This design was run with modified .lib files in place of the original ASAP7 PDK's. Gate delays, capacitances and power were changed (see the excerpt below), so these are not the results of the original ASAP7. The PDK's .lef, .gds and wire RC files are unchanged.

$ cat src/rtl/pragmatic_weight_encoder_if.sv
// Weight-vector in / beat-stream out bundle for the Pragmatic weight encoder.
interface pragmatic_weight_encoder_if #(
  parameter int DATA_WIDTH = 8,
  parameter int VEC_LENGTH = 8
);
  localparam int IDX_W = (DATA_WIDTH > 1) ? $clog2(DATA_WIDTH) : 1;

  logic                                  in_valid;
  logic                                  in_ready;
  logic [VEC_LENGTH-1:0][DATA_WIDTH-1:0] weight_in;
  logic                                  out_valid;
  logic                                  out_ready;
  logic [VEC_LENGTH-1:0][IDX_W-1:0]      w_idx;
  logic [VEC_LENGTH-1:0]                 w_en;
  logic [VEC_LENGTH-1:0]                 is_neg;
  logic                                  first_beat;
  logic                                  last_beat;

  modport slave (
    input  in_valid, weight_in, out_ready,
    output in_ready, out_valid, w_idx, w_en, is_neg, first_beat, last_beat
  );

  modport master (
    output in_valid, weight_in, out_ready,
    input  in_ready, out_valid, w_idx, w_en, is_neg, first_beat, last_beat
  );
endinterface

$ cat src/rtl/pragmatic_weight_encoder.sv
// Pragmatic weight encoder: splits each lane's |weight| into one power-of-two term per beat, MSB first.
// Optional saturating beat counter output enabled by PRAGMATIC_ENC_BEAT_CNT_EN.
module pwe_lane #(
  parameter int DATA_WIDTH = 8,
  parameter int IDX_W      = 3
) (
  input  logic                  clk,
  input  logic                  reset,
  input  logic                  i_load,
  input  logic                  i_step,
  input  logic [DATA_WIDTH-1:0] i_weight,
  output logic                  o_en,
  output logic [IDX_W-1:0]      o_idx,
  output logic                  o_neg,
  output logic                  o_rem_zero
);
  logic                  r_sign;
  logic [DATA_WIDTH-1:0] r_mag;
  logic [DATA_WIDTH-1:0] w_abs;
  logic [DATA_WIDTH-1:0] w_rem;
  logic [IDX_W-1:0]      w_idx;

  // -128 wraps to 0x80, which is exactly the unsigned magnitude wanted
  assign w_abs = i_weight[DATA_WIDTH-1] ? (DATA_WIDTH'(0) - i_weight) : i_weight;

  always_comb begin
    w_idx = '0;
    for (int b = 0; b < DATA_WIDTH; b++)
      if (r_mag[b]) w_idx = b[IDX_W-1:0];
  end

  assign w_rem      = r_mag & ~({{(DATA_WIDTH-1){1'b0}}, 1'b1} << w_idx);
  assign o_en       = (r_mag != '0);
  assign o_idx      = w_idx;
  assign o_neg      = r_sign && o_en;
  assign o_rem_zero = (w_rem == '0);

  always_ff @(posedge clk or negedge reset) begin
    if (!reset) begin
      r_sign <= 1'b0;
      r_mag  <= '0;
    end else if (i_load) begin
      r_sign <= i_weight[DATA_WIDTH-1];
      r_mag  <= w_abs;
    end else if (i_step) begin
      r_mag  <= w_rem;
    end
  end
endmodule

module pragmatic_weight_encoder #(
  parameter int DATA_WIDTH = 8,
  parameter int VEC_LENGTH = 8
) (
  input  logic clk,
  input  logic reset,
  pragmatic_weight_encoder_if.slave bus
`ifdef PRAGMATIC_ENC_BEAT_CNT_EN
  ,
  output logic [31:0] beat_count
`endif
);
  localparam int IDX_W = (DATA_WIDTH > 1) ? $clog2(DATA_WIDTH) : 1;

  typedef enum logic {S_IDLE, S_ENCODE} state_t;

  state_t                           r_state, w_state_nxt;
  logic                             r_first;
  logic                             w_in_ready, w_out_valid, w_last;
  logic                             w_accept, w_step;
  logic [VEC_LENGTH-1:0]            w_en, w_neg, w_rem_zero;
  logic [VEC_LENGTH-1:0][IDX_W-1:0] w_idx;

  genvar g;
  generate
    for (g = 0; g < VEC_LENGTH; g++) begin : g_lane
      pwe_lane #(.DATA_WIDTH(DATA_WIDTH), .IDX_W(IDX_W)) u_lane (
        .clk        (clk),
        .reset      (reset),
        .i_load     (w_accept),
        .i_step     (w_step),
        .i_weight   (bus.weight_in[g]),
        .o_en       (w_en[g]),
        .o_idx      (w_idx[g]),
        .o_neg      (w_neg[g]),
        .o_rem_zero (w_rem_zero[g])
      );
    end
  endgenerate

  assign w_last   = (r_state == S_ENCODE) && (&w_rem_zero);
  assign w_step   = w_out_valid && bus.out_ready;
  assign w_accept = bus.in_valid && w_in_ready;

  always_ff @(posedge clk or negedge reset) begin
    if (!reset) r_state <= S_IDLE;
    else        r_state <= w_state_nxt;
  end

  // Accepting on the last beat reloads the lanes in the same edge, so vectors stream without a bubble
  always_comb begin
    w_state_nxt = r_state;
    w_in_ready  = 1'b0;
    w_out_valid = 1'b0;
    case (r_state)
      S_IDLE: begin
        w_in_ready = 1'b1;
        if (bus.in_valid) w_state_nxt = S_ENCODE;
      end
      S_ENCODE: begin
        w_out_valid = 1'b1;
        w_in_ready  = w_last && bus.out_ready;
        if (w_last && bus.out_ready)
          w_state_nxt = bus.in_valid ? S_ENCODE : S_IDLE;
      end
      default: w_state_nxt = S_IDLE;
    endcase
  end

  always_ff @(posedge clk or negedge reset) begin
    if (!reset)        r_first <= 1'b0;
    else if (w_accept) r_first <= 1'b1;
    else if (w_step)   r_first <= 1'b0;
  end

`ifdef PRAGMATIC_ENC_BEAT_CNT_EN
  logic [31:0] r_beat_count;
  always_ff @(posedge clk or negedge reset) begin
    if (!reset)                           r_beat_count <= '0;
    else if (w_step && ~&r_beat_count)    r_beat_count <= r_beat_count + 32'd1;
  end
  assign beat_count = r_beat_count;
`endif

  assign bus.in_ready   = w_in_ready;
  assign bus.out_valid  = w_out_valid;
  assign bus.w_idx      = w_idx;
  assign bus.w_en       = w_en;
  assign bus.is_neg     = w_neg;
  assign bus.first_beat = r_first;
  assign bus.last_beat  = w_last;
endmodule

$ cat src/flat_wrapper.sv
// flat-port wrapper written by rule: the top's interface ports become plain ports
module pragmatic_weight_encoder_flat 
#(
  parameter int DATA_WIDTH = 8,
  parameter int VEC_LENGTH = 8
)
  (clk, reset, bus_in_valid, bus_weight_in, bus_out_ready, bus_in_ready, bus_out_valid, bus_w_idx, bus_w_en, bus_is_neg, bus_first_beat, bus_last_beat);
  pragmatic_weight_encoder_if #(.DATA_WIDTH(DATA_WIDTH), .VEC_LENGTH(VEC_LENGTH)) bus_i ();
  input  logic clk;
  input  logic reset;
  input wire logic [$bits(bus_i.in_valid)-1:0] bus_in_valid;
  input wire logic [$bits(bus_i.weight_in)-1:0] bus_weight_in;
  input wire logic [$bits(bus_i.out_ready)-1:0] bus_out_ready;
  output wire logic [$bits(bus_i.in_ready)-1:0] bus_in_ready;
  output wire logic [$bits(bus_i.out_valid)-1:0] bus_out_valid;
  output wire logic [$bits(bus_i.w_idx)-1:0] bus_w_idx;
  output wire logic [$bits(bus_i.w_en)-1:0] bus_w_en;
  output wire logic [$bits(bus_i.is_neg)-1:0] bus_is_neg;
  output wire logic [$bits(bus_i.first_beat)-1:0] bus_first_beat;
  output wire logic [$bits(bus_i.last_beat)-1:0] bus_last_beat;
  assign bus_i.in_valid = bus_in_valid;
  assign bus_i.weight_in = bus_weight_in;
  assign bus_i.out_ready = bus_out_ready;
  assign bus_in_ready = bus_i.in_ready;
  assign bus_out_valid = bus_i.out_valid;
  assign bus_w_idx = bus_i.w_idx;
  assign bus_w_en = bus_i.w_en;
  assign bus_is_neg = bus_i.is_neg;
  assign bus_first_beat = bus_i.first_beat;
  assign bus_last_beat = bus_i.last_beat;
  pragmatic_weight_encoder #(.DATA_WIDTH(DATA_WIDTH), .VEC_LENGTH(VEC_LENGTH)) u_core (.clk(clk), .reset(reset), .bus(bus_i));
endmodule
$ cat config.mk
export PLATFORM = asap7
export DESIGN_NAME = pragmatic_weight_encoder_flat
export DESIGN_NICKNAME = d
export VERILOG_FILES = /design/src/rtl/pragmatic_weight_encoder_if.sv /design/src/rtl/pragmatic_weight_encoder.sv /design/src/flat_wrapper.sv
export SDC_FILE = /design/constraint.sdc
export NUM_CORES = 1
export LEC_CHECK = 0
export BUFFER_PORTS_ARGS = -buffer_cell BUFx4_ASAP7_75t_R
export CAP_MARGIN = 40
export CORE_MARGIN = 1
export CORE_UTILIZATION = 53
export CORNER = TC
export DETAILED_ROUTE_END_ITERATION = 8
export PLACE_DENSITY = 0.8
export SYNTH_ARGS = -nofsm -noshare
export SYNTH_HDL_FRONTEND = slang
export SYNTH_SLANG_ARGS = --single-unit
export TC_NLDM_LIB_FILES = /design/modified/asap7sc7p5t_AO_RVT_TT_nldm_211120.lib /design/modified/asap7sc7p5t_INVBUF_RVT_TT_nldm_220122.lib /design/modified/asap7sc7p5t_OA_RVT_TT_nldm_211120.lib /design/modified/asap7sc7p5t_SIMPLE_RVT_TT_nldm_211120.lib /design/modified/asap7sc7p5t_SEQ_RVT_TT_nldm_220123.lib
$ cat constraint.sdc
# times in ps, capacitances in fF
create_clock -name clk -period 660 [get_ports clk]
set_input_delay 165 -clock clk [delete_from_list [all_inputs] [get_ports clk]]
set_output_delay 165 -clock clk [all_outputs]
set_load 3 [all_outputs]
$ cat asap7_excerpts/config.mk
# Some lines of asap7/config.mk
# The design's config.mk overrides what is set with ?=.
export DONT_USE_CELLS          = *x1p*_ASAP7* *xp*_ASAP7*
export DONT_USE_CELLS          += SDF* ICG*
export MIN_ROUTING_LAYER       ?= M2
export MIN_CLK_ROUTING_LAYER   ?= M4
export MAX_ROUTING_LAYER       ?= M7
$ cat asap7_excerpts/tech.lef
# Some lines of asap7/lef/asap7_tech_1x_201209.lef
LAYER M2
  TYPE ROUTING ;
  DIRECTION HORIZONTAL ;
  WIDTH 0.018 ;
  PITCH 0.045 0.036 ;
END M2
LAYER M3
  TYPE ROUTING ;
  DIRECTION VERTICAL ;
  PITCH 0.036 ;
  WIDTH 0.018 ;
END M3
LAYER M4
  TYPE ROUTING ;
  DIRECTION HORIZONTAL ;
  PITCH 0.048 ;
  WIDTH 0.024 ;
END M4
LAYER M5
  TYPE ROUTING ;
  DIRECTION VERTICAL ;
  PITCH 0.048 ;
  WIDTH 0.024 ;
END M5
LAYER M6
  TYPE ROUTING ;
  DIRECTION HORIZONTAL ;
  PITCH 0.064 ;
  WIDTH 0.032 ;
END M6
LAYER M7
  TYPE ROUTING ;
  DIRECTION VERTICAL ;
  PITCH 0.064 ;
  WIDTH 0.032 ;
  TYPE ROUTING ;
  DIRECTION VERTICAL ;
END M7
# Some lines of asap7/lef/asap7sc7p5t_28_R_1x_220121a.lef
SITE asap7sc7p5t
  CLASS CORE ;
  SIZE 0.054 BY 0.270 ;
END asap7sc7p5t
$ cat asap7_excerpts/setRC.tcl
# Some lines of asap7/setRC.tcl
# kohm/um and fF/um, for estimates until the routed wires are extracted.
set_layer_rc -layer M2 -resistance 4.62311E-02 -capacitance 1.84542E-01
set_layer_rc -layer M3 -resistance 3.63251E-02 -capacitance 1.53955E-01
set_layer_rc -layer M4 -resistance 2.03083E-02 -capacitance 1.89434E-01
set_layer_rc -layer M5 -resistance 1.93005E-02 -capacitance 1.71593E-01
set_layer_rc -layer M6 -resistance 1.18619E-02 -capacitance 1.76146E-01
set_layer_rc -layer M7 -resistance 1.25311E-02 -capacitance 1.47030E-01
set_wire_rc -signal -resistance 3.23151E-02 -capacitance 1.73323E-01
set_wire_rc -clock -resistance 5.13971E-02 -capacitance 1.44549E-01
$ cat asap7_excerpts/modified/cells.lib
/* modified .lib (not the original values) */
/* An excerpt, not the whole library; the values are the modified ones that the flow read. Cells:
   for some kinds of gate, the type with the most total area after synthesis of the first run. Some
   cells of the worst setup path after layout of the first run are included. Some of that path's
   arcs have their delay table, with only the index points near the path's slews and loads. Further
   tables are examples, with their first few index points only. Units and nominal conditions, the
   same in each file, are given once. Everything else is left out. */
/* /design/modified/asap7sc7p5t_AO_RVT_TT_nldm_211120.lib (modified) */
library (asap7sc7p5t_AO_RVT_TT_nldm_211120) {
  delay_model : table_lookup;
  capacitive_load_unit (1,ff);
  leakage_power_unit : "1pW";
  time_unit : "1ps";
  voltage_unit : "1V";
  input_threshold_pct_fall : 50;
  input_threshold_pct_rise : 50;
  nom_voltage : 0.7;
  output_threshold_pct_fall : 50;
  output_threshold_pct_rise : 50;
  slew_lower_threshold_pct_fall : 10;
  slew_lower_threshold_pct_rise : 10;
  slew_upper_threshold_pct_fall : 90;
  slew_upper_threshold_pct_rise : 90;
  lu_table_template (delay_template_7x7_x1) {
    variable_1 : input_net_transition;
    variable_2 : total_output_net_capacitance;
  }
  power_lut_template (power_template_7x7_x1) {
    variable_1 : input_transition_time;
    variable_2 : total_output_net_capacitance;
  }
  cell (AO21x1_ASAP7_75t_R) {
    area : 0.08748;
    leakage_power () {
      value : 54.5999;
    }
    pin (Y) {
      direction : output;
      function : "(A1 * A2) + (B)";
      timing () {
        related_pin : "A1";
        timing_sense : positive_unate;
        timing_type : combinational;
        cell_rise (delay_template_7x7_x1) {
          index_1 ("10, 20, 40, 80");
          index_2 ("1.44, 2.88");
          values ( \
            "39.9464, 51.2197", \
            "43.8145, 55.1107", \
            "49.9499, 61.439", \
            "58.5285, 70.1962" \
          );
        }
      }
      internal_power () {
        related_pin : "B";
        when : "(!A1 * !A2)";
        rise_power (power_template_7x7_x1) {
          index_1 ("5, 10");
          index_2 ("0.72, 1.44, 2.88");
          values ( \
            "0.12634, 0.131408, 0.135556", \
            "0.12114, 0.125921, 0.130223" \
          );
        }
      }
    }
    pin (A1) {
      direction : input;
      capacitance : 0.594947;
    }
    pin (A2) {
      direction : input;
      capacitance : 0.609921;
    }
    pin (B) {
      direction : input;
      capacitance : 0.610689;
    }
  }
}
/* /design/modified/asap7sc7p5t_INVBUF_RVT_TT_nldm_220122.lib (modified) */
library (asap7sc7p5t_INVBUF_RVT_TT_nldm_211120) {
  lu_table_template (delay_template_7x7_x1) {
    variable_1 : input_net_transition;
    variable_2 : total_output_net_capacitance;
  }
  cell (BUFx2_ASAP7_75t_R) {
    area : 0.0729;
    leakage_power () {
      value : 85.9484;
    }
    pin (Y) {
      direction : output;
      function : "A";
    }
    pin (A) {
      direction : input;
      capacitance : 0.507565;
    }
  }
  cell (BUFx4f_ASAP7_75t_R) {
    area : 0.11664;
    pin (Y) {
      direction : output;
      function : "A";
      timing () {
        related_pin : "A";
        timing_sense : positive_unate;
        timing_type : combinational;
        cell_rise (delay_template_7x7_x1) {
          index_1 ("40, 80, 160");
          index_2 ("2.88, 5.76");
          values ( \
            "34.5206, 38.9262", \
            "43.6402, 48.1378", \
            "55.639, 60.5297" \
          );
        }
      }
    }
    pin (A) {
      direction : input;
      capacitance : 0.95398;
    }
  }
  cell (INVx1_ASAP7_75t_R) {
    area : 0.04374;
    leakage_power () {
      value : 22.5099;
    }
    pin (Y) {
      direction : output;
      function : "!A";
      timing () {
        related_pin : "A";
        timing_sense : negative_unate;
        timing_type : combinational;
        cell_rise (delay_template_7x7_x1) {
          index_1 ("5, 10");
          index_2 ("0.72, 1.44, 2.88");
          values ( \
            "11.7422, 16.7301, 26.4783", \
            "14.7889, 19.747, 29.4319" \
          );
        }
      }
    }
    pin (A) {
      direction : input;
      capacitance : 0.68812;
    }
  }
}
/* /design/modified/asap7sc7p5t_OA_RVT_TT_nldm_211120.lib (modified) */
library (asap7sc7p5t_OA_RVT_TT_nldm_211120) {
  lu_table_template (delay_template_7x7_x1) {
    variable_1 : input_net_transition;
    variable_2 : total_output_net_capacitance;
  }
  cell (OAI21x1_ASAP7_75t_R) {
    area : 0.11664;
    leakage_power () {
      value : 74.2451;
    }
    pin (Y) {
      direction : output;
      function : "(!A1 * !A2) + (!B)";
      timing () {
        related_pin : "A1";
        timing_sense : negative_unate;
        timing_type : combinational;
        cell_rise (delay_template_7x7_x1) {
          index_1 ("5, 10, 20");
          index_2 ("0.72, 1.44");
          values ( \
            "15.6007, 19.9039", \
            "17.8914, 22.2378", \
            "22.6428, 27.2147" \
          );
        }
      }
    }
    pin (A1) {
      direction : input;
      capacitance : 1.52399;
    }
    pin (A2) {
      direction : input;
      capacitance : 1.30492;
    }
    pin (B) {
      direction : input;
      capacitance : 1.71345;
    }
  }
}
/* /design/modified/asap7sc7p5t_SIMPLE_RVT_TT_nldm_211120.lib (modified) */
library (asap7sc7p5t_SIMPLE_RVT_TT_nldm_211120) {
  lu_table_template (delay_template_7x7_x1) {
    variable_1 : input_net_transition;
    variable_2 : total_output_net_capacitance;
  }
  power_lut_template (power_template_7x7_x1) {
    variable_1 : input_transition_time;
    variable_2 : total_output_net_capacitance;
  }
  cell (AND2x2_ASAP7_75t_R) {
    area : 0.08748;
    leakage_power () {
      value : 68.9016;
    }
    pin (Y) {
      direction : output;
      function : "(A * B)";
    }
    pin (A) {
      direction : input;
      capacitance : 0.671823;
    }
    pin (B) {
      direction : input;
      capacitance : 0.731588;
    }
  }
  cell (AND3x1_ASAP7_75t_R) {
    area : 0.08748;
    pin (Y) {
      direction : output;
      function : "(A * B * C)";
      timing () {
        related_pin : "A";
        timing_sense : positive_unate;
        timing_type : combinational;
        cell_rise (delay_template_7x7_x1) {
          index_1 ("40, 80");
          index_2 ("0.72, 1.44");
          values ( \
            "57.5447, 64.6709", \
            "69.8002, 76.9408" \
          );
        }
      }
    }
    pin (A) {
      direction : input;
      capacitance : 0.819759;
    }
    pin (B) {
      direction : input;
      capacitance : 0.768691;
    }
    pin (C) {
      direction : input;
      capacitance : 0.767683;
    }
  }
  cell (AND4x1_ASAP7_75t_R) {
    area : 0.10206;
    pin (Y) {
      direction : output;
      function : "(A * B * C * D)";
      timing () {
        related_pin : "C";
        timing_sense : positive_unate;
        timing_type : combinational;
        cell_rise (delay_template_7x7_x1) {
          index_1 ("20, 40");
          index_2 ("1.44, 2.88, 5.76");
          values ( \
            "67.1823, 80.1547, 102.997", \
            "73.4709, 86.5097, 109.437" \
          );
        }
      }
    }
    pin (A) {
      direction : input;
      capacitance : 0.826522;
    }
    pin (B) {
      direction : input;
      capacitance : 0.768004;
    }
    pin (C) {
      direction : input;
      capacitance : 0.763533;
    }
    pin (D) {
      direction : input;
      capacitance : 0.789213;
    }
  }
  cell (AND4x2_ASAP7_75t_R) {
    area : 0.11664;
    pin (Y) {
      direction : output;
      function : "(A * B * C * D)";
      timing () {
        related_pin : "A";
        timing_sense : positive_unate;
        timing_type : combinational;
        cell_rise (delay_template_7x7_x1) {
          index_1 ("40, 80, 160");
          index_2 ("2.88, 5.76");
          values ( \
            "87.2896, 101.508", \
            "104.122, 118.649", \
            "128.727, 143.206" \
          );
        }
      }
    }
    pin (A) {
      direction : input;
      capacitance : 0.825802;
    }
    pin (B) {
      direction : input;
      capacitance : 0.766105;
    }
    pin (C) {
      direction : input;
      capacitance : 0.762669;
    }
    pin (D) {
      direction : input;
      capacitance : 0.786484;
    }
  }
  cell (MAJx2_ASAP7_75t_R) {
    area : 0.13122;
    leakage_power () {
      value : 106.186;
    }
    pin (Y) {
      direction : output;
      function : "(A * B) + (A * C) + (B * C)";
      timing () {
        related_pin : "A";
        timing_sense : positive_unate;
        timing_type : combinational;
        cell_rise (delay_template_7x7_x1) {
          index_1 ("5, 10");
          index_2 ("1.44, 2.88");
          values ( \
            "34.4543, 40.5681", \
            "36.7996, 42.9013" \
          );
        }
      }
    }
    pin (A) {
      direction : input;
      capacitance : 0.645427;
    }
    pin (B) {
      direction : input;
      capacitance : 1.21793;
    }
    pin (C) {
      direction : input;
      capacitance : 1.03573;
    }
  }
  cell (NAND2x1_ASAP7_75t_R) {
    area : 0.08748;
    leakage_power () {
      value : 41.056;
    }
    pin (Y) {
      direction : output;
      function : "(!A) + (!B)";
      timing () {
        related_pin : "A";
        timing_sense : negative_unate;
        timing_type : combinational;
        cell_rise (delay_template_7x7_x1) {
          index_1 ("5, 10");
          index_2 ("0.72, 1.44, 2.88");
          values ( \
            "17.5373, 22.5468, 32.3175", \
            "20.4363, 25.6103, 35.3484" \
          );
        }
      }
    }
    pin (A) {
      direction : input;
      capacitance : 1.109;
    }
    pin (B) {
      direction : input;
      capacitance : 1.10917;
    }
  }
  cell (NOR2x1_ASAP7_75t_R) {
    area : 0.08748;
    leakage_power () {
      value : 35.287;
    }
    pin (Y) {
      direction : output;
      function : "(!A * !B)";
      timing () {
        related_pin : "A";
        timing_sense : negative_unate;
        timing_type : combinational;
        cell_rise (delay_template_7x7_x1) {
          index_1 ("5, 10");
          index_2 ("0.72, 1.44");
          values ( \
            "14.1491, 18.4264", \
            "16.4414, 20.7524" \
          );
        }
      }
    }
    pin (A) {
      direction : input;
      capacitance : 1.19162;
    }
    pin (B) {
      direction : input;
      capacitance : 1.21044;
    }
  }
  cell (OR3x1_ASAP7_75t_R) {
    area : 0.08748;
    leakage_power () {
      value : 78.0413;
    }
    pin (Y) {
      direction : output;
      function : "(A) + (B) + (C)";
      timing () {
        related_pin : "A";
        timing_sense : positive_unate;
        timing_type : combinational;
        cell_rise (delay_template_7x7_x1) {
          index_1 ("5, 10, 20");
          index_2 ("0.72, 1.44");
          values ( \
            "19.9571, 24.5475", \
            "22.4706, 27.0524", \
            "26.7831, 31.376" \
          );
        }
      }
    }
    pin (A) {
      direction : input;
      capacitance : 0.591509;
    }
    pin (B) {
      direction : input;
      capacitance : 0.553062;
    }
    pin (C) {
      direction : input;
      capacitance : 0.553348;
    }
  }
  cell (TIEHIx1_ASAP7_75t_R) {
    area : 0.04374;
    leakage_power () {
      value : 0.5261;
    }
    pin (H) {
      direction : output;
      function : "1";
    }
  }
  cell (XNOR2x2_ASAP7_75t_R) {
    area : 0.16038;
    leakage_power () {
      value : 149.018;
    }
    pin (Y) {
      direction : output;
      function : "(A * B) + (!A * !B)";
      timing () {
        related_pin : "A";
        timing_sense : positive_unate;
        timing_type : combinational;
        when : "B";
        cell_rise (delay_template_7x7_x1) {
          index_1 ("5, 10");
          index_2 ("1.44, 2.88, 5.76");
          values ( \
            "33.963, 39.6948, 49.538", \
            "35.7537, 41.4848, 51.3299" \
          );
        }
      }
      internal_power () {
        related_pin : "B";
        when : "!A";
        rise_power (power_template_7x7_x1) {
          index_1 ("5, 10, 20");
          index_2 ("1.44, 2.88");
          values ( \
            "0.386856, 0.393048", \
            "0.383728, 0.389664", \
            "0.379123, 0.385058" \
          );
        }
      }
    }
    pin (A) {
      direction : input;
      capacitance : 1.10883;
    }
    pin (B) {
      direction : input;
      capacitance : 1.072;
    }
  }
}
/* /design/modified/asap7sc7p5t_SEQ_RVT_TT_nldm_220123.lib (modified) */
library (asap7sc7p5t_SEQ_RVT_TT_nldm_220123) {
  lu_table_template (delay_template_7x7) {
    variable_1 : input_net_transition;
    variable_2 : total_output_net_capacitance;
  }
  power_lut_template (passive_power_template_7x1) {
    variable_1 : input_transition_time;
  }
  cell (DFFASRHQNx1_ASAP7_75t_R) {
    area : 0.37908;
    leakage_power () {
      value : 181.79;
    }
    pin (QN) {
      direction : output;
      function : "IQN";
      timing () {
        related_pin : "CLK";
        timing_sense : non_unate;
        timing_type : rising_edge;
        cell_rise (delay_template_7x7) {
          index_1 ("20, 40");
          index_2 ("1.44, 2.88, 5.76");
          values ( \
            "77.5761, 88.3183, 106.088", \
            "84.5857, 95.3417, 113.117" \
          );
        }
      }
    }
    pin (CLK) {
      direction : input;
      capacitance : 0.536963;
      internal_power () {
        when : "(!D * !RESETN * !SETN * !QN)";
        rise_power (passive_power_template_7x1) {
          index_1 ("5, 10");
          values ( \
            "0.325757, 0.322212" \
          );
        }
      }
    }
    pin (D) {
      direction : input;
      capacitance : 0.651548;
    }
    pin (RESETN) {
      direction : input;
      capacitance : 0.858156;
    }
    pin (SETN) {
      direction : input;
      capacitance : 1.25216;
    }
    ff (IQN,IQNN) {
      clear : "!SETN";
      clocked_on : "CLK";
      next_state : "!D";
      preset : "!RESETN";
    }
  }
}
Results with the modified .lib:
* Word level (Yosys, flattened, before mapping)
Cells that the tools add are included. Widths: inputs -> output; s select.
Word-level totals: register bits after elaboration 74, output and inout bits 44, word-level logic and storage cells 168
Cells by class: $add $sub $neg 8, shift-type cells 8, mux-type cells 87, bitwise gates (word level) 17, reduce and logical (&&, ||, !) cells 30
Operators by type and width (number):
- $mux 8 | 24
- $mux 3 | 40
- $and 8x8->8 | 8
- $logic_not 8->1 | 8
- $not 8->8 | 8
- $reduce_bool 8->1 | 8
- $shl 1x3->8 const A | 8
- $sub 1x8->8 const A | 8
- $mux 2 | 8
- $mux 1 | 13
- $logic_and 1x1->1 | 12
- $reduce_and 8->1 | 1
- $pmux 1 s2 | 2
- $reduce_bool 2->1 | 1
- $not 1->1 | 1

* Longest topological paths before layout
Gate-level depths: netlist of the first run.
depth after elaboration 17, depth in mapped cells 11

* Cells and area by module
Synthesis of the first run repeated with hierarchy kept, for this count alone.
Unflattened totals: cell total of the unflattened synthesis 725, area total of the unflattened synthesis 93.779 µm²
Modules (own cells, without submodules):
- pwe_lane | times used 8, cells an instance 88, area each 11.372 µm², seq. area each 3.412 µm²
- pragmatic_weight_encoder | times used 1, cells an instance 21, area each 2.799 µm², seq. area each 0.758 µm²

* Least setup slack after synthesis of the first run
No wires, ideal clock.
path kind register to output, start point reg u_core.g_lane[1].u_lane.r_mag[5], end point out bus_in_ready, arrival time 543.4 ps, required time 495.0 ps, slack -48.4 ps, stages on the path, launching flop included 9, path buffers 2, path through DFFASRHQNx1 BUFx4f AND4x2 AND3x1 AO22x2 AND5x1 AND3x1 AO21x1 BUFx2
On the way: longest elaborated chain between the ends 11
RTL lines:
- start: declaration | line pragmatic_weight_encoder.sv:18 | logic [DATA_WIDTH-1:0] r_mag;
- start signal: assignment | line pragmatic_weight_encoder.sv:44 | r_mag <= w_abs;
- start signal: assignment | line pragmatic_weight_encoder.sv:46 | r_mag <= w_rem;
- $mux 3 (3 in series) | line pragmatic_weight_encoder.sv:29 | if (r_mag[b]) w_idx = b[IDX_W-1:0];
- $shl 1x3->8 | line pragmatic_weight_encoder.sv:32 | assign w_rem = r_mag & ~({{(DATA_WIDTH-1){1'b0}}, 1'b1} << w_idx);
- $not 8->8 | line pragmatic_weight_encoder.sv:32
- $and 8x8->8 (*) | line pragmatic_weight_encoder.sv:32
- $logic_not 8->1 (*) | line pragmatic_weight_encoder.sv:36 | assign o_rem_zero = (w_rem == '0);
- $reduce_and 8->1 (*) | line pragmatic_weight_encoder.sv:91 | assign w_last = (r_state == S_ENCODE) && (&w_rem_zero);
- $logic_and 1x1->1 (*) | line pragmatic_weight_encoder.sv:91
- $logic_and 1x1->1 (*) | line pragmatic_weight_encoder.sv:112 | w_in_ready = w_last && bus.out_ready;
- $pmux 1 s2 (*) | line pragmatic_weight_encoder.sv:105 | case (r_state)
- end: declaration | line flat_wrapper.sv:14 | output wire logic [$bits(bus_i.in_ready)-1:0] bus_in_ready;
Every way passes the cells marked *; elsewhere a longest branch is shown, timed or not.

* Final worst setup path of the first run
start point reg u_core.g_lane[6].u_lane.r_mag[7], end point out bus_in_ready
On the way: longest elaborated chain between the ends 9
RTL lines (line):
- start: declaration | pragmatic_weight_encoder.sv:18
- start signal: assignment | pragmatic_weight_encoder.sv:44
- start signal: assignment | pragmatic_weight_encoder.sv:46
- $mux 3 | pragmatic_weight_encoder.sv:29
- $shl 1x3->8 | pragmatic_weight_encoder.sv:32
- $not 8->8 | pragmatic_weight_encoder.sv:32
- $and 8x8->8 (*) | pragmatic_weight_encoder.sv:32
- $logic_not 8->1 (*) | pragmatic_weight_encoder.sv:36
- $reduce_and 8->1 (*) | pragmatic_weight_encoder.sv:91
- $logic_and 1x1->1 (*) | pragmatic_weight_encoder.sv:91
- $logic_and 1x1->1 (*) | pragmatic_weight_encoder.sv:112
- $pmux 1 s2 (*) | pragmatic_weight_encoder.sv:105
Marks and branches as above.

* Use of the excerpt's cells after synthesis of the first run
Cells by type:
- DFFASRHQNx1 | number 74, area of all instances 28.052 µm²
- AO21x1 | number 80, area of all instances 6.998 µm²
- XNOR2x2 | number 37, area of all instances 5.934 µm²
- OAI21x1 | number 37, area of all instances 4.316 µm²
- INVx1 | number 94, area of all instances 4.112 µm²
- AND2x2 | number 43, area of all instances 3.762 µm²
- BUFx2 | number 45, area of all instances 3.280 µm²
- NAND2x1 | number 31, area of all instances 2.712 µm²
- NOR2x1 | number 31, area of all instances 2.712 µm²
- AND4x1 | number 21, area of all instances 2.143 µm²
- AND3x1 | number 20, area of all instances 1.750 µm²
- OR3x1 | number 20, area of all instances 1.750 µm²
- AND4x2 | number 6, area of all instances 0.700 µm²
- BUFx4f | number 5, area of all instances 0.583 µm²
- MAJx2 | number 4, area of all instances 0.525 µm²
- TIEHIx1 | number 1, area of all instances 0.044 µm²
- types not in the excerpt (22) | number 181, area of all instances 23.532 µm²
- total | number 730, area of all instances 92.904 µm²

* Cell delays on the worst setup path of the routed design of the first run
Extracted parasitics: loads include the wires, and delays are computed at the effective capacitance, not at the whole load.
Launch: path kind register to output, launch clock arrival 86.1 ps
Arcs:
- DFFASRHQNx1 | arc CLK to QN, edges rise to rise, wire delay to the input 0.0 ps, input transition 30.8 ps, fanout 5, load capacitance 4.05 fF, cell delay 99.2 ps
- AND4x2 | arc A to Y, edges rise to rise, wire delay to the input 0.2 ps, input transition 63.7 ps, fanout 4, load capacitance 3.78 fF, cell delay 101.6 ps
- AO21x1 | arc A1 to Y, edges rise to rise, wire delay to the input 0.6 ps, input transition 53.2 ps, fanout 2, load capacitance 1.55 fF, cell delay 53.6 ps
- AND4x1 | arc B to Y, edges rise to rise, wire delay to the input 0.1 ps, input transition 36.0 ps, fanout 1, load capacitance 0.89 fF, cell delay 66.5 ps
- AND4x1 | arc C to Y, edges rise to rise, wire delay to the input 0.1 ps, input transition 30.5 ps, fanout 2, load capacitance 1.83 fF, cell delay 74.0 ps
- AND3x1 | arc A to Y, edges rise to rise, wire delay to the input 0.1 ps, input transition 45.8 ps, fanout 1, load capacitance 0.78 fF, cell delay 59.9 ps
- AO21x1 | arc A1 to Y, edges rise to rise, wire delay to the input 0.1 ps, input transition 25.9 ps, fanout 2, load capacitance 2.08 fF, cell delay 50.5 ps
- BUFx4f | arc A to Y, edges rise to rise, wire delay to the input 0.3 ps, input transition 43.3 ps, fanout 1, load capacitance 3.39 fF, cell delay 35.9 ps
At the end point: arrival time 629.0 ps, required time 495.0 ps, slack -134.0 ps

Results with the modified .lib:
==> impl_summary.md, run 1 <==
Synthesis
The count of cell types in the netlist is 38. The synthesis-stage register bit count is 74. After synthesis, the cell types taking the most area are DFFASRHQNx1_ASAP7_75t_R, AO21x1_ASAP7_75t_R, XNOR2x2_ASAP7_75t_R, OAI21x1_ASAP7_75t_R, INVx1_ASAP7_75t_R. The share of synthesized area in the top cell type comes to 0.3019. The mapped cell area is 92.90 sq um. The number of instances in the synthesized netlist is 730.

For this run, the number of Yosys warnings is 1. The post-synthesis area per instance is 0.1273 sq um. The async set-or-reset flop fraction in the synthesized netlist is 1.000. For this run, the register share of the synthesized area comes to 0.3019. Among all flip-flop cells after synthesis, the most frequent one is DFFASRHQNx1_ASAP7_75t_R. The top cell type by total area after synthesis is DFFASRHQNx1_ASAP7_75t_R.

Timing
The post-route worst setup slack is -134.0 ps. Dividing the final minimum period by the clock period gives 1.203. Between clock sinks in the finished design, the worst skew comes to 6.135 ps.

The transition time at the pin with the least slew margin is 209.5 ps. Adding up every negative setup slack in the final design gives -2820 ps. The total count of max-transition violations in the final report was 0. Setup repair after global routing could not meet its margin everywhere. The number of failing hold endpoints at the final stage is 0. The remaining max-slew budget at the tightest pin is 0.3453. The final-report setup violation count is 77.

The maximum clock frequency is 1259 MHz. The time the worst path needs with I/O delays and setup is 794.0 ps.

Floorplanning
The initial utilization of the core area, before any placement, comes to 0.5441. The die covers 232.2 sq um. The floorplan die height is 15.24 um. From left edge to right edge, the die measures 15.24 um. The core region area is 170.8 sq um. The initialized floorplan defines 48 standard-cell rows. 112 I/O pins were placed.

Pwr
The design draws 1.563 mW. The relative contribution of combinational cells to total power is 0.785. The maximum resistive drop on vdd is 0.003622 V.

For this design the static power due to leakage is 74.39 nW. The ratio of total power to cell area is 12340 mW/mm^2. The sequential share of power is 0.153. Of the total power, the share spent switching nets is 0.3732.

The portion of total power attributed to the clock network is 0.063. The internal power of the cells totals 0.9796 mW. In this run the power spent charging and discharging nets is 0.5833 mW.

Critical path
The data required time of the critical path is 495 ps. In this design, the stage delay of the slowest critical-path cell is 102 ps. The worst endpoint data arrival time is 629 ps.

Walking the worst path, the cells encountered are AND4x2, AO21x1, AND4x1, AND4x1, AND3x1, AO21x1, BUFx4f. In this design, the largest share of critical-path delay is due to simple AND/OR/NAND/NOR gates. By startpoint and endpoint, the worst setup path is classified as register to output pin. The number of buffers and inverters on the critical path is 1. The maximum net fanout on the critical path is 5. The worst setup path is launched from a register.

The slowest stage of the critical path belongs to the cell AND4x2_ASAP7_75t_R. The worst setup path is captured at an output pin.

Drt
The via count is 7896. The routed wirelength normalized by instance count is 2.042 um. The first TritonRoute pass finished after 4 iterations. After detailed routing, the number of remaining DRC violations is 0.

The routed length on M3 is 1.132 mm. The number of antenna-violating nets in the routed design is 0. The routed wire length is 2.291 mm. The post-route M2 wirelength is 783 um. The number of design-rule violations left by the first detailed-router iteration is 176. Dividing the detail-routed via count by the number of cells gives 7.037.

The wire length on M4 is 305 um.

Layout
At the end of the flow the core is filled with cells to 0.7415. The footprint of the flip-flops and latches is 28.05 sq um. The synthesis-to-layout area growth is 36.30%. In the final layout, the multi-input gates occupy 54.56 sq um. The total inserted antenna cells is 0. The library cells used most frequently in the layout, excluding fill and tap cells, are BUFx3_ASAP7_75t_R, BUFx4_ASAP7_75t_R, INVx1_ASAP7_75t_R. The net count of the finished layout is 1089. The library cell used most frequently in the layout, excluding fill and tap cells, is BUFx3_ASAP7_75t_R. Counting the fill cells in the layout gives 790.

Of the cells placed in the final design, the portion with a size suffix greater than 1 is 0.5088.

Placement
During placement, the flow inserted port buffers numbering 111. Summed over all nets, the half-perimeter wirelength after detailed placement is 1.681 mm. The final weighted congestion in routability-driven placement is 0.6336.

Clock network
After clock tree synthesis, the clock-pin slew on the worst setup and hold paths is 33 ps. In this run the clock root is driven by a BUFx4_ASAP7_75t_R. The clock passes through at most 2 buffers.

The maximum level of the CTS H-tree is 3. Counting every sink on the clock net gives 74. The insertion delay of the later-clocked pin in the worst-skew pair is 87 ps. The number of clock buffers added by TritonCTS is 9.

The count of hold-fix buffers inserted at cts is 0. The clock tree from TritonCTS is built.

GRT
The first-pass GRT wire length is 3.581 mm. The total congestion overflow is 0. The pin count of the biggest net entering global routing is 55.

The total global-route track usage is 0.1200. The via count of the first global-routing pass is 7304.

Run
The number of max-cap violations is 0.

Outcome
The final reports fail on setup timing. The run finished, with violations left.

Worst hold path
The path class of the tightest hold or removal check is input pin to async pin.
[state kept, by name, indices dropped and copies added, names as in the netlist]
| register | count |
|---|---|
| u_core.r_state | 1 |
| u_core.g_lane.u_lane.r_mag | 64 |
| u_core.g_lane.u_lane.r_sign | 8 |
| u_core.bus.first_beat | 1 |
[worst register-to-register path: stages, from the launching register on]
cell	delay (ps)
DFFASRHQNx1_ASAP7_75t_R	89
BUFx6f_ASAP7_75t_R	37
AND5x2_ASAP7_75t_R	84
BUFx3_ASAP7_75t_R	35
AO21x1_ASAP7_75t_R	43
AND5x1_ASAP7_75t_R	86
AND4x1_ASAP7_75t_R	69
AO32x2_ASAP7_75t_R	68
BUFx6f_ASAP7_75t_R	37
BUFx6f_ASAP7_75t_R	28
BUFx12f_ASAP7_75t_R	24
BUFx12f_ASAP7_75t_R	28
OAI21x1_ASAP7_75t_R	16
AO22x2_ASAP7_75t_R	70
[cell families after synthesis]
group	count (synthesis)	share of synthesized area
AO/OA/AOI/OAI	224	0.2728
AND/OR/NAND/NOR	204	0.2056
buffers and inverters	175	0.1307
flip-flops	74	0.3019
XOR/XNOR	48	0.08286
adder cells (fa/ha/maj)	4	0.005650
other	1	0.0004708
[layout make-up]
| cell class | instances | share of cell area |
|---|---|---|
| Clock inverter | 3 | 0.001382 |
| Timing Repair Buffer | 288 | 0.2550 |
| Tie cell | 74 | 0.02556 |
| Multi-Input combinational cell | 480 | 0.4309 |
| Sequential cell | 74 | 0.2215 |
| Clock buffer | 13 | 0.01082 |
| Tap cell | 96 | 0.02211 |
| Inverter | 94 | 0.03270 |
[synth_stat cells, drive strengths merged, types with 11 or more instances]
cell type / n
INV: 94
AO21: 83
BUF: 81
DFFASRHQN: 74
AND2: 43
OAI21: 37
XNOR2: 37
NAND2: 31
NOR2: 31
OA21: 30
AND4: 27
AO22: 27
AND3: 22
OR3: 20
OAI22: 18
OR2: 14
AND5: 11
XOR2: 11
[metrics by stage]
step / hold WS [ps] / instance area, sq um / cells / worst slack, ps
global placement: 101.2 / 115.3 / 1070 / -35.08
CTS: 101.5 / 125.6 / 1119 / -125.2
detailed placement: 103.0 / 115.3 / 1070 / -38.64
finish: 98.70 / 126.6 / 1122 / -134.0
global route: 98.63 / 126.6 / 1122 / -146.5
floorplan: 87.87 / 96.17 / 803 / -44.39
[worst paths after layout]
check | start | to | slack, ps | depth (start not counted)
min | reset | u_core.g_lane[6].u_lane.r_sign | 99 | 1
max reg2reg | u_core.g_lane[5].u_lane.r_mag[6] | u_core.g_lane[1].u_lane.r_mag[6] | -62 | 13
max in group asynchronous | reset | u_core.g_lane[0].u_lane.r_mag[1] | 412 | 2
max | u_core.g_lane[6].u_lane.r_mag[7] | bus_in_ready | -134 | 7
min in group clk | u_core.g_lane[1].u_lane.r_mag[2] | u_core.g_lane[1].u_lane.r_mag[2] | 102 | 2
min reg2reg | u_core.g_lane[1].u_lane.r_mag[2] | u_core.g_lane[1].u_lane.r_mag[2] | 102 | 2
[power by group through the flow]
stage          clock [mW]  combinational, mW  sequential, mW
3_5_place_dp            0              0.987           0.238
6_report           0.0981               1.23           0.238
5_1_grt             0.102               1.26           0.240
4_1_cts            0.0980               1.19           0.237
2_1_floorplan           0              0.715           0.236
3_3_place_gp            0              0.984           0.238
[timing repair]
action	in CTS	in global routing
pin swaps	92	13
endpoints found under the setup margin	72	82
setup buffers	23	3
hold endpoints to repair	0	0
cloned	11	0
gates resized for setup	100	18
[per-layer routing]
metal	part of all wire	vias up	GRT usage
M6	0	0	0
M5	0.030	0	0.03074
M1	-	2966	-
M7	0	-	0
M4	0.13	73	0.02783
M2	0.34	4233	0.2815
M3	0.49	624	0.2444
(Power assumes the default switching activity.)
==> inputs of run 2 (changes only) <==
- PLACE_DENSITY: 0.8 -> default
- PLACE_DENSITY_LB_ADDON: default -> 0.25
- SYNTH_HIERARCHICAL: default -> 1
- SYNTH_MINIMUM_KEEP_SIZE: default -> 0
Results with the modified .lib:
==> run 2 against run 1 <==
Effect of this change: the run still ends with setup timing unresolved; final cell count fell by 0.89%; maximum frequency rose by 2.5%; clock power rose by 9%; final area rose by 0.23%; critical path type unchanged; largest cell class unchanged; largest power group unchanged; highest routed layer unchanged.
==> impl_summary.md, run 2 <==
Outcome
Result of the run: complete, but fails checks (unchanged). Violated checks: setup timing (unchanged).

Critical path
The master of the slowest instance on the critical path is DFFASRHQNx1_ASAP7_75t_R (was AND4x2_ASAP7_75t_R). The critical path's top delay family is simple AND/OR/NAND/NOR gates (unchanged). The launch instance of the worst register-to-register path is u_core/g_lane[2].u_lane/r_mag[5] (was u_core.g_lane[5].u_lane.r_mag[6]).

The number of buffers and inverters on the critical path is 2 (was 1). The minimum setup slack among reg-to-reg paths is -68 ps (was -62 ps). The critical path's largest stage delay was 89 ps (was 102 ps).

The worst reg-to-reg path cell count was 14 (was 13). The kind of critical path is register to output pin (unchanged). The total number of cells along the worst setup path came to 8 (was 7).

The worst endpoint data arrival time is 610 ps (was 629 ps). The capturing element type of the critical path is an output pin (unchanged). The startpoint class of the critical path is a register (unchanged). By instance count, the cell type seen most on the critical path is AND4x2_ASAP7_75t_R. The data required time of the critical path is 495 ps (about the same). Critical path, cell by cell: AND4x2, BUFx3, AND4x2, OA22x2, AND3x4, AND5x2, AO21x2, BUFx6f (was AND4x2, AO21x1, AND4x1, AND4x1, AND3x1, AO21x1, BUFx4f). The maximum net fanout on the critical path is 3 (was 5). The reg-to-reg critical path endpoint is u_core/g_lane[1].u_lane/r_mag[0] (was u_core.g_lane[1].u_lane.r_mag[6]).

Timing
The post-route worst setup slack was -114.5 ps (was -134.0 ps). The time the worst path needs with I/O delays and setup is 774.5 ps (was 794.0 ps). The worst hold-check slack is 107.5 ps (was 98.70 ps). The worst setup skew after layout is 6.755 ps (was 6.135 ps).

Setup repair after global routing missed its margin: yes (unchanged). The remaining max-slew budget at the tightest pin is 0.2984 (was 0.3453). The transition time at the pin with the least slew margin was 224.5 ps (was 209.5 ps).

The fraction of the cycle the final worst path needs is 1.174 (was 1.203). The final-report setup violation count is 74 (was 77). The total count of max-transition violations in the final report is 0 (unchanged). The maximum clock frequency is 1291 MHz (was 1259 MHz).

The number of failing hold endpoints at the final stage is 0 (unchanged).

Floorplanning
The effective utilization at floorplan is 0.5469 (was 0.5441). The core region area was 171.5 sq um (was 170.8 sq um). The floorplan die height is 15.30 um (was 15.24 um). The number of I/O pins is 112 (unchanged). The floorplan die width is 15.30 um (was 15.24 um). The area of the die is 234.1 sq um (was 232.2 sq um).

The total number of placement rows was 48 (unchanged).

Drt
The total iterations of the first detailed-routing run is 4 (unchanged). The remaining design rule violation count came to 0 (unchanged). The number of antenna-violating nets in the routed design is 0 (unchanged). The routed wire length came to 2.237 mm (was 2.291 mm). The routed wirelength normalized by instance count is 2.012 um (was 2.042 um). The detailed-route vias per instance is 7.197 (was 7.037).

The via count was 8003 (was 7896). The number of design-rule violations left by the first detailed-router iteration is 198 (was 176).

Layout
The synthesis-to-layout area growth is 35.34% (was 36.30%). The most common cell after layout, fill and taps aside is BUFx4_ASAP7_75t_R (was BUFx3_ASAP7_75t_R). The register with the most flip-flops is u_core/g_lane.u_lane/r_mag (was u_core.g_lane.u_lane.r_mag). Largest registers: u_core/g_lane.u_lane/r_mag: 64 flops, u_core/g_lane.u_lane/r_sign: 8 flops (was u_core.g_lane.u_lane.r_mag: 64 flops, u_core.g_lane.u_lane.r_sign: 8 flops).

Commonest cells after routing, fill and taps aside: BUFx4_ASAP7_75t_R, BUFx3_ASAP7_75t_R, DFFASRHQNx1_ASAP7_75t_R, TIEHIx1_ASAP7_75t_R, INVx1_ASAP7_75t_R (was BUFx3_ASAP7_75t_R, BUFx4_ASAP7_75t_R, INVx1_ASAP7_75t_R). The total inserted antenna cells is 0 (unchanged). The number of nets in the final layout is 1079 (was 1089). The layout cell share with drive strength beyond 1 is 0.5295 (was 0.5088). The flip-flop count of the largest register after layout is 64 (unchanged). The cell area after layout is 126.9 sq um (was 126.6 sq um).

Pwr
The ratio of total power to cell area is 14670 mW/mm^2 (was 12340 mW/mm^2). The maximum resistive drop on vdd was 0.003808 V (was 0.003622 V). The sequential share of power came to 0.144 (was 0.153). The power after layout came to 1.861 mW (was 1.563 mW). The net switching power is 0.6860 mW (was 0.5833 mW). The internal power came to 1.175 mW (was 0.9796 mW). The switching share of power is 0.3685 (was 0.3732).

The relative contribution of combinational cells to total power is 0.798 (was 0.785). The leakage power summed over all cells is 71.51 nW (was 74.39 nW). The portion of total power attributed to the clock network was 0.058 (was 0.063).

Synthesis
Leading cell types by total area after synthesis: DFFASRHQNx1_ASAP7_75t_R, XNOR2x2_ASAP7_75t_R, NAND2x1_ASAP7_75t_R, OA21x2_ASAP7_75t_R, AND3x1_ASAP7_75t_R (was DFFASRHQNx1_ASAP7_75t_R, AO21x1_ASAP7_75t_R, XNOR2x2_ASAP7_75t_R, OAI21x1_ASAP7_75t_R, INVx1_ASAP7_75t_R). The most numerous cell in the Yosys netlist is DFFASRHQNx1_ASAP7_75t_R (was INVx1_ASAP7_75t_R). The async set-or-reset flop fraction in the synthesized netlist was 1.000 (unchanged).

The count of cell types in the netlist is 34 (was 38). The share of synthesized area occupied by flip-flops and latches is 0.2991 (was 0.3019). The most instantiated flip-flop cell in the synthesis netlist was DFFASRHQNx1_ASAP7_75t_R (unchanged).

The post-synthesis area per instance came to 0.1294 sq um (was 0.1273 sq um). The number of instances in the synthesized netlist is 725 (was 730). The yosys synthesis warning count was 41 (was 1). Most used standard cells in the synthesized netlist: DFFASRHQNx1_ASAP7_75t_R, INVx1_ASAP7_75t_R, NAND2x1_ASAP7_75t_R (was INVx1_ASAP7_75t_R, AO21x1_ASAP7_75t_R, DFFASRHQNx1_ASAP7_75t_R). The mapped cell area is 93.78 sq um (was 92.90 sq um). The synthesis-stage register bit count is 74 (unchanged).

The share of the synthesized area in the top cell type is 0.2991 (was 0.3019). The top cell type by total area after synthesis is DFFASRHQNx1_ASAP7_75t_R (unchanged).

Worst hold path
The type of the worst min-delay path is input pin to async pin (unchanged).

Clock network
The number of clock buffers inserted by TritonCTS is 9 (unchanged). The buffer depth of the longest clock path is 2 (unchanged). The maximum level of the CTS H-tree is 3 (unchanged). The count of hold-fix buffers inserted at cts is 0 (unchanged). The insertion delay of the later-clocked pin in the worst-skew pair is 88 ps (was 87 ps). The sink count of the clock tree is 74 (unchanged). The root buffer cell is BUFx4_ASAP7_75t_R (unchanged). The clock input transition at the sequential cells of the worst setup and hold paths is 35 ps (was 33 ps). The clock tree from TritonCTS is built (unchanged).

Placement
The final weighted congestion in routability-driven placement is 0.5876 (was 0.6336). The post-detailed-placement cell area came to 114.8 sq um (was 115.3 sq um). The sum of net half-perimeters after detailed placement was 1.612 mm (was 1.681 mm). The count of input and output buffers came to 111 (unchanged).

GRT
The pin count of the biggest net entering global routing came to 60 (was 55). The first-pass GRT wire length is 3.618 mm (was 3.581 mm). The total global-route track usage is 0.1196 (was 0.1200). The total congestion overflow was 0 (unchanged). The via count of the first global-routing pass is 7720 (was 7304).

Run
The number of max-cap violations is 0 (unchanged).
## run 2: power groups by stage
stage / Clock (mW) / Combinational [mW] / Sequential (mW)
after floorplan: 0 / 0.897 / 0.258
after global placement: 0 / 1.22 / 0.268
after detailed placement: 0 / 1.23 / 0.270
after CTS: 0.107 / 1.45 / 0.267
after global routing: 0.111 / 1.53 / 0.272
final: 0.107 / 1.49 / 0.269
## run 2: metrics by stage
step | worst slack (ps) | utilization | setup TNS, ps | cells
final | -114.5 | 0.7402 | -3618 | 1112
after global routing | -132.5 | 0.7402 | -4569 | 1112
after CTS | -120.5 | 0.7358 | -1968 | 1109
after detailed placement | -32.38 | 0.6696 | -1037 | 1046
after global placement | -25.08 | 0.6696 | -753.7 | 1046
after floorplan | -199.6 | - | -9775 | 790
## run 2: worst max-delay path by stage
stage,from,endpoint
after floorplan,u_core/g_lane[7].u_lane/r_mag[5],u_core/g_lane[0].u_lane/r_mag[7]
after global placement,u_core/g_lane[1].u_lane/r_mag[5],bus_in_ready
after detailed placement,u_core/g_lane[0].u_lane/r_mag[4],u_core/g_lane[6].u_lane/r_mag[7]
after CTS,u_core/g_lane[0].u_lane/r_mag[4],bus_in_ready
after global routing,u_core/g_lane[1].u_lane/r_mag[4],bus_in_ready
final,u_core/g_lane[2].u_lane/r_mag[5],bus_in_ready
## run 2: cells by family (layout without fill, tap and decap cells)
family                   Yosys count  count (layout)  synth area share
other                              9              74          0.004198
AND/OR/NAND/NOR                  258             258            0.2581
flip-flops                        74              74            0.2991
XOR/XNOR                          48              48           0.08209
AO/OA/AOI/OAI                    197             197            0.2433
adder cells (fa/ha/maj)            8               8           0.01119
buffers and inverters            131             357            0.1020
## run 2: timing repair
item                                   CTS  global route
setup endpoints to repair               72            74
pin swaps                               77            36
resized for setup                      115            21
gates cloned                            13             0
endpoints found under the hold margin    0             0
setup buffers                           34            11
## run 2: layout make-up
type / count / area [sq um]
fill: 792 / 44.54
clock inverter: 4 / 0.2916
tie: 74 / 3.237
sequential: 74 / 28.05
inverter: 67 / 3.383
tap: 96 / 2.799
multi-input combinational: 511 / 57.28
clock buffer: 12 / 1.443
timing repair buffer: 274 / 30.43
## run 2: routing by layer
| layer | track usage | wire length (um) | vias to the layer above |
|---|---|---|---|
| M7 | 0 | 0 | - |
| M6 | 0 | 0 | 0 |
| M5 | 0.03772 | 91 | 0 |
| M4 | 0.02685 | 219 | 94 |
| M3 | 0.2672 | 1189 | 558 |
| M2 | 0.2462 | 737 | 4328 |
| M1 | - | - | 3023 |
==> inputs of run 3 (changes only) <==
- SKIP_CTS_REPAIR_TIMING: default -> 1
Results with the modified .lib:
==> run 3 against run 2 <==
Effect of this change: the run still ends with setup timing unresolved; clock-buffer cell count unchanged; largest cell class unchanged; total power up 0.41%; sequential share of layout area down 0.058 points; final cell count unchanged; sequential power about the same.
==> impl_summary.md, run 3 (same netlist as run 2, synthesis figures left out) <==
Layout
The most common cell after layout, fill and taps aside is BUFx4_ASAP7_75t_R (unchanged). The final standard cell utilization of the core is 0.7422 (was 0.7402). Largest registers: u_core/g_lane.u_lane/r_mag: 64 flops, u_core/g_lane.u_lane/r_sign: 8 flops (unchanged). The total inserted antenna cells came to 0 (unchanged). The number of non-filler instances in the completed layout is 1112 (unchanged).

The synthesis-to-layout area growth came to 35.70% (was 35.34%). The layout cell share with drive strength beyond 1 was 0.5276 (was 0.5295). The cell area after layout is 127.3 sq um (was 126.9 sq um). Commonest cells after routing, fill and taps aside: BUFx4_ASAP7_75t_R, BUFx3_ASAP7_75t_R, DFFASRHQNx1_ASAP7_75t_R, TIEHIx1_ASAP7_75t_R, INVx1_ASAP7_75t_R (unchanged). The flip-flop count of the largest register after layout came to 64 (unchanged). The register with the most flip-flops is u_core/g_lane.u_lane/r_mag (unchanged). The number of nets in the final layout is 1079 (unchanged).

Critical path
The number of buffers and inverters on the critical path was 1 (was 2). The data required time of the critical path is 495 ps (about the same). The master of the slowest instance on the critical path was DFFASRHQNx1_ASAP7_75t_R (unchanged). The maximum net fanout on the critical path is 4 (was 3). The startpoint class of the critical path is a register (unchanged). The capturing element type of the critical path was an output pin (unchanged). The critical path's largest stage delay is 89 ps (about the same).

The launch instance of the worst register-to-register path is u_core/g_lane[0].u_lane/r_mag[4] (was u_core/g_lane[2].u_lane/r_mag[5]). The critical path's top delay family was simple AND/OR/NAND/NOR gates (unchanged). The worst endpoint data arrival time was 624 ps (was 610 ps).

The reg-to-reg critical path endpoint is u_core/g_lane[1].u_lane/r_mag[4] (was u_core/g_lane[1].u_lane/r_mag[0]). The worst reg-to-reg path cell count is 13 (was 14). The minimum setup slack among reg-to-reg paths was -82 ps (was -68 ps). Critical path, cell by cell: AND4x2, AND4x1, OA21x2, OA22x2, AND3x4, AND5x2, AO21x2, BUFx6f (was AND4x2, BUFx3, AND4x2, OA22x2, AND3x4, AND5x2, AO21x2, BUFx6f). The kind of critical path is register to output pin (unchanged).

Clock network
The maximum level of the CTS H-tree is 3 (unchanged). The clock tree from TritonCTS is built (unchanged). The clock input transition at the sequential cells of the worst setup and hold paths is 37 ps (was 35 ps). The root buffer cell is BUFx4_ASAP7_75t_R (unchanged). The insertion delay of the later-clocked pin in the worst-skew pair is 89 ps (was 88 ps). The number of clock buffers inserted by TritonCTS was 9 (unchanged). The buffer depth of the longest clock path is 2 (unchanged).

The sink count of the clock tree came to 74 (unchanged).

Timing
The maximum clock frequency was 1267 MHz (was 1291 MHz). The worst setup skew after layout is 7.348 ps (was 6.755 ps). Setup repair after global routing missed its margin: yes (unchanged). The transition time at the pin with the least slew margin is 265.2 ps (was 224.5 ps). The number of failing hold endpoints at the final stage is 0 (unchanged). The aggregate negative setup slack is -4185 ps (was -3618 ps). The post-route worst setup slack is -129.3 ps (was -114.5 ps). The remaining max-slew budget at the tightest pin was 0.1713 (was 0.2984). The total count of max-transition violations in the final report is 0 (unchanged).

The time the worst path needs with I/O delays and setup is 789.3 ps (was 774.5 ps). The worst hold-check slack came to 99.76 ps (was 107.5 ps). The final-report setup violation count is 74 (unchanged). The fraction of the cycle the final worst path needs is 1.196 (was 1.174).

Floorplanning
The area of the die is 234.1 sq um (unchanged). The core region area is 171.5 sq um (unchanged). The effective utilization at floorplan was 0.5469 (unchanged). The total number of placement rows is 48 (unchanged).

The floorplan die width is 15.30 um (unchanged). The floorplan die height is 15.30 um (unchanged). The number of I/O pins is 112 (unchanged).

Placement
The final weighted congestion in routability-driven placement is 0.5876 (unchanged). The post-detailed-placement cell area is 114.8 sq um (unchanged). The count of input and output buffers is 111 (unchanged). The sum of net half-perimeters after detailed placement is 1.612 mm (unchanged). The worst-case setup slack after placement is -32.38 ps (unchanged). The instance count after placement with tap cells included is 1046 (unchanged).

Worst hold path
The type of the worst min-delay path is input pin to async pin (unchanged).

Drt
The routed wire length is 2.283 mm (was 2.237 mm). The number of antenna-violating nets in the routed design is 0 (unchanged). The routed length on M3 is 1.202 mm (was 1.189 mm).

The post-route M2 wirelength was 747 um (was 737 um). The remaining design rule violation count is 0 (unchanged). The via count is 8049 (was 8003). The wire length on M4 is 245 um (was 219 um).

The number of design-rule violations left by the first detailed-router iteration is 205 (was 198). The detailed-route vias per instance was 7.238 (was 7.197). The routed wirelength normalized by instance count is 2.053 um (was 2.012 um). The total iterations of the first detailed-routing run is 4 (unchanged).

GRT
The total congestion overflow is 0 (unchanged). The pin count of the biggest net entering global routing is 60 (unchanged). The first-pass GRT wire length is 3.300 mm (was 3.618 mm). The total global-route track usage is 0.1078 (was 0.1196). The via count of the first global-routing pass is 7286 (was 7720).

Pwr
The leakage power summed over all cells is 72.42 nW (was 71.51 nW). The ratio of total power to cell area is 14690 mW/mm^2 (was 14670 mW/mm^2). The maximum resistive drop on vdd is 0.003898 V (was 0.003808 V). The power after layout came to 1.869 mW (was 1.861 mW).

Outcome
Result of the run: complete, but fails checks (unchanged). Violated checks: setup timing (unchanged).

Run
The number of max-cap violations was 0 (unchanged).
-- run 3: worst max path at each step --
stage | start | cells past startpoint | slack (ps) | endpoint
floorplan | u_core/g_lane[7].u_lane/r_mag[5] | 11 | -200 | u_core/g_lane[0].u_lane/r_mag[7]
global placement | u_core/g_lane[1].u_lane/r_mag[5] | 9 | -25 | bus_in_ready
detailed placement | u_core/g_lane[0].u_lane/r_mag[4] | 11 | -32 | u_core/g_lane[6].u_lane/r_mag[7]
CTS | u_core/g_lane[0].u_lane/r_mag[4] | 8 | -133 | bus_in_ready
global route | u_core/g_lane[0].u_lane/r_mag[4] | 8 | -150 | bus_in_ready
finish | u_core/g_lane[0].u_lane/r_mag[4] | 8 | -129 | bus_in_ready
-- run 3: power breakdown --
group | internal, mW | switching, mW
clock network | 0.0538 | 0.0535
logic | 0.911 | 0.582
registers | 0.216 | 0.0529
-- run 3: final cells by class --
class / count / area, sq um
flip-flops and latches: 74 / 28.05
tie cells: 74 / 3.237
clock inverters: 4 / 0.2916
fillers: 765 / 44.21
inverters: 67 / 3.383
multi-input cells: 511 / 57.17
well taps: 96 / 2.799
clock buffers: 12 / 1.443
repair buffers: 274 / 30.88
-- run 3: worst register-to-register path, stage by stage, from the launching register on --
cell and delay [ps]:
DFFASRHQNx1_ASAP7_75t_R 89, AND4x2_ASAP7_75t_R 88, AND4x1_ASAP7_75t_R 71, OA21x2_ASAP7_75t_R 43
OA22x2_ASAP7_75t_R 38, AND3x4_ASAP7_75t_R 57, BUFx3_ASAP7_75t_R 30, AND3x1_ASAP7_75t_R 51
AO21x2_ASAP7_75t_R 69, BUFx6f_ASAP7_75t_R 47, BUFx6f_ASAP7_75t_R 32, BUFx12f_ASAP7_75t_R 25
AOI211x1_ASAP7_75t_R 25, AO21x1_ASAP7_75t_R 68
-- run 3: per-layer routing --
layer,vias up,part of all wire,track usage
M7,-,0,0
M5,0,0.039,0.03416
M1,3023,-,-
M6,0,0,0
M3,593,0.53,0.2324
M4,94,0.11,0.02668
M2,4339,0.33,0.2298
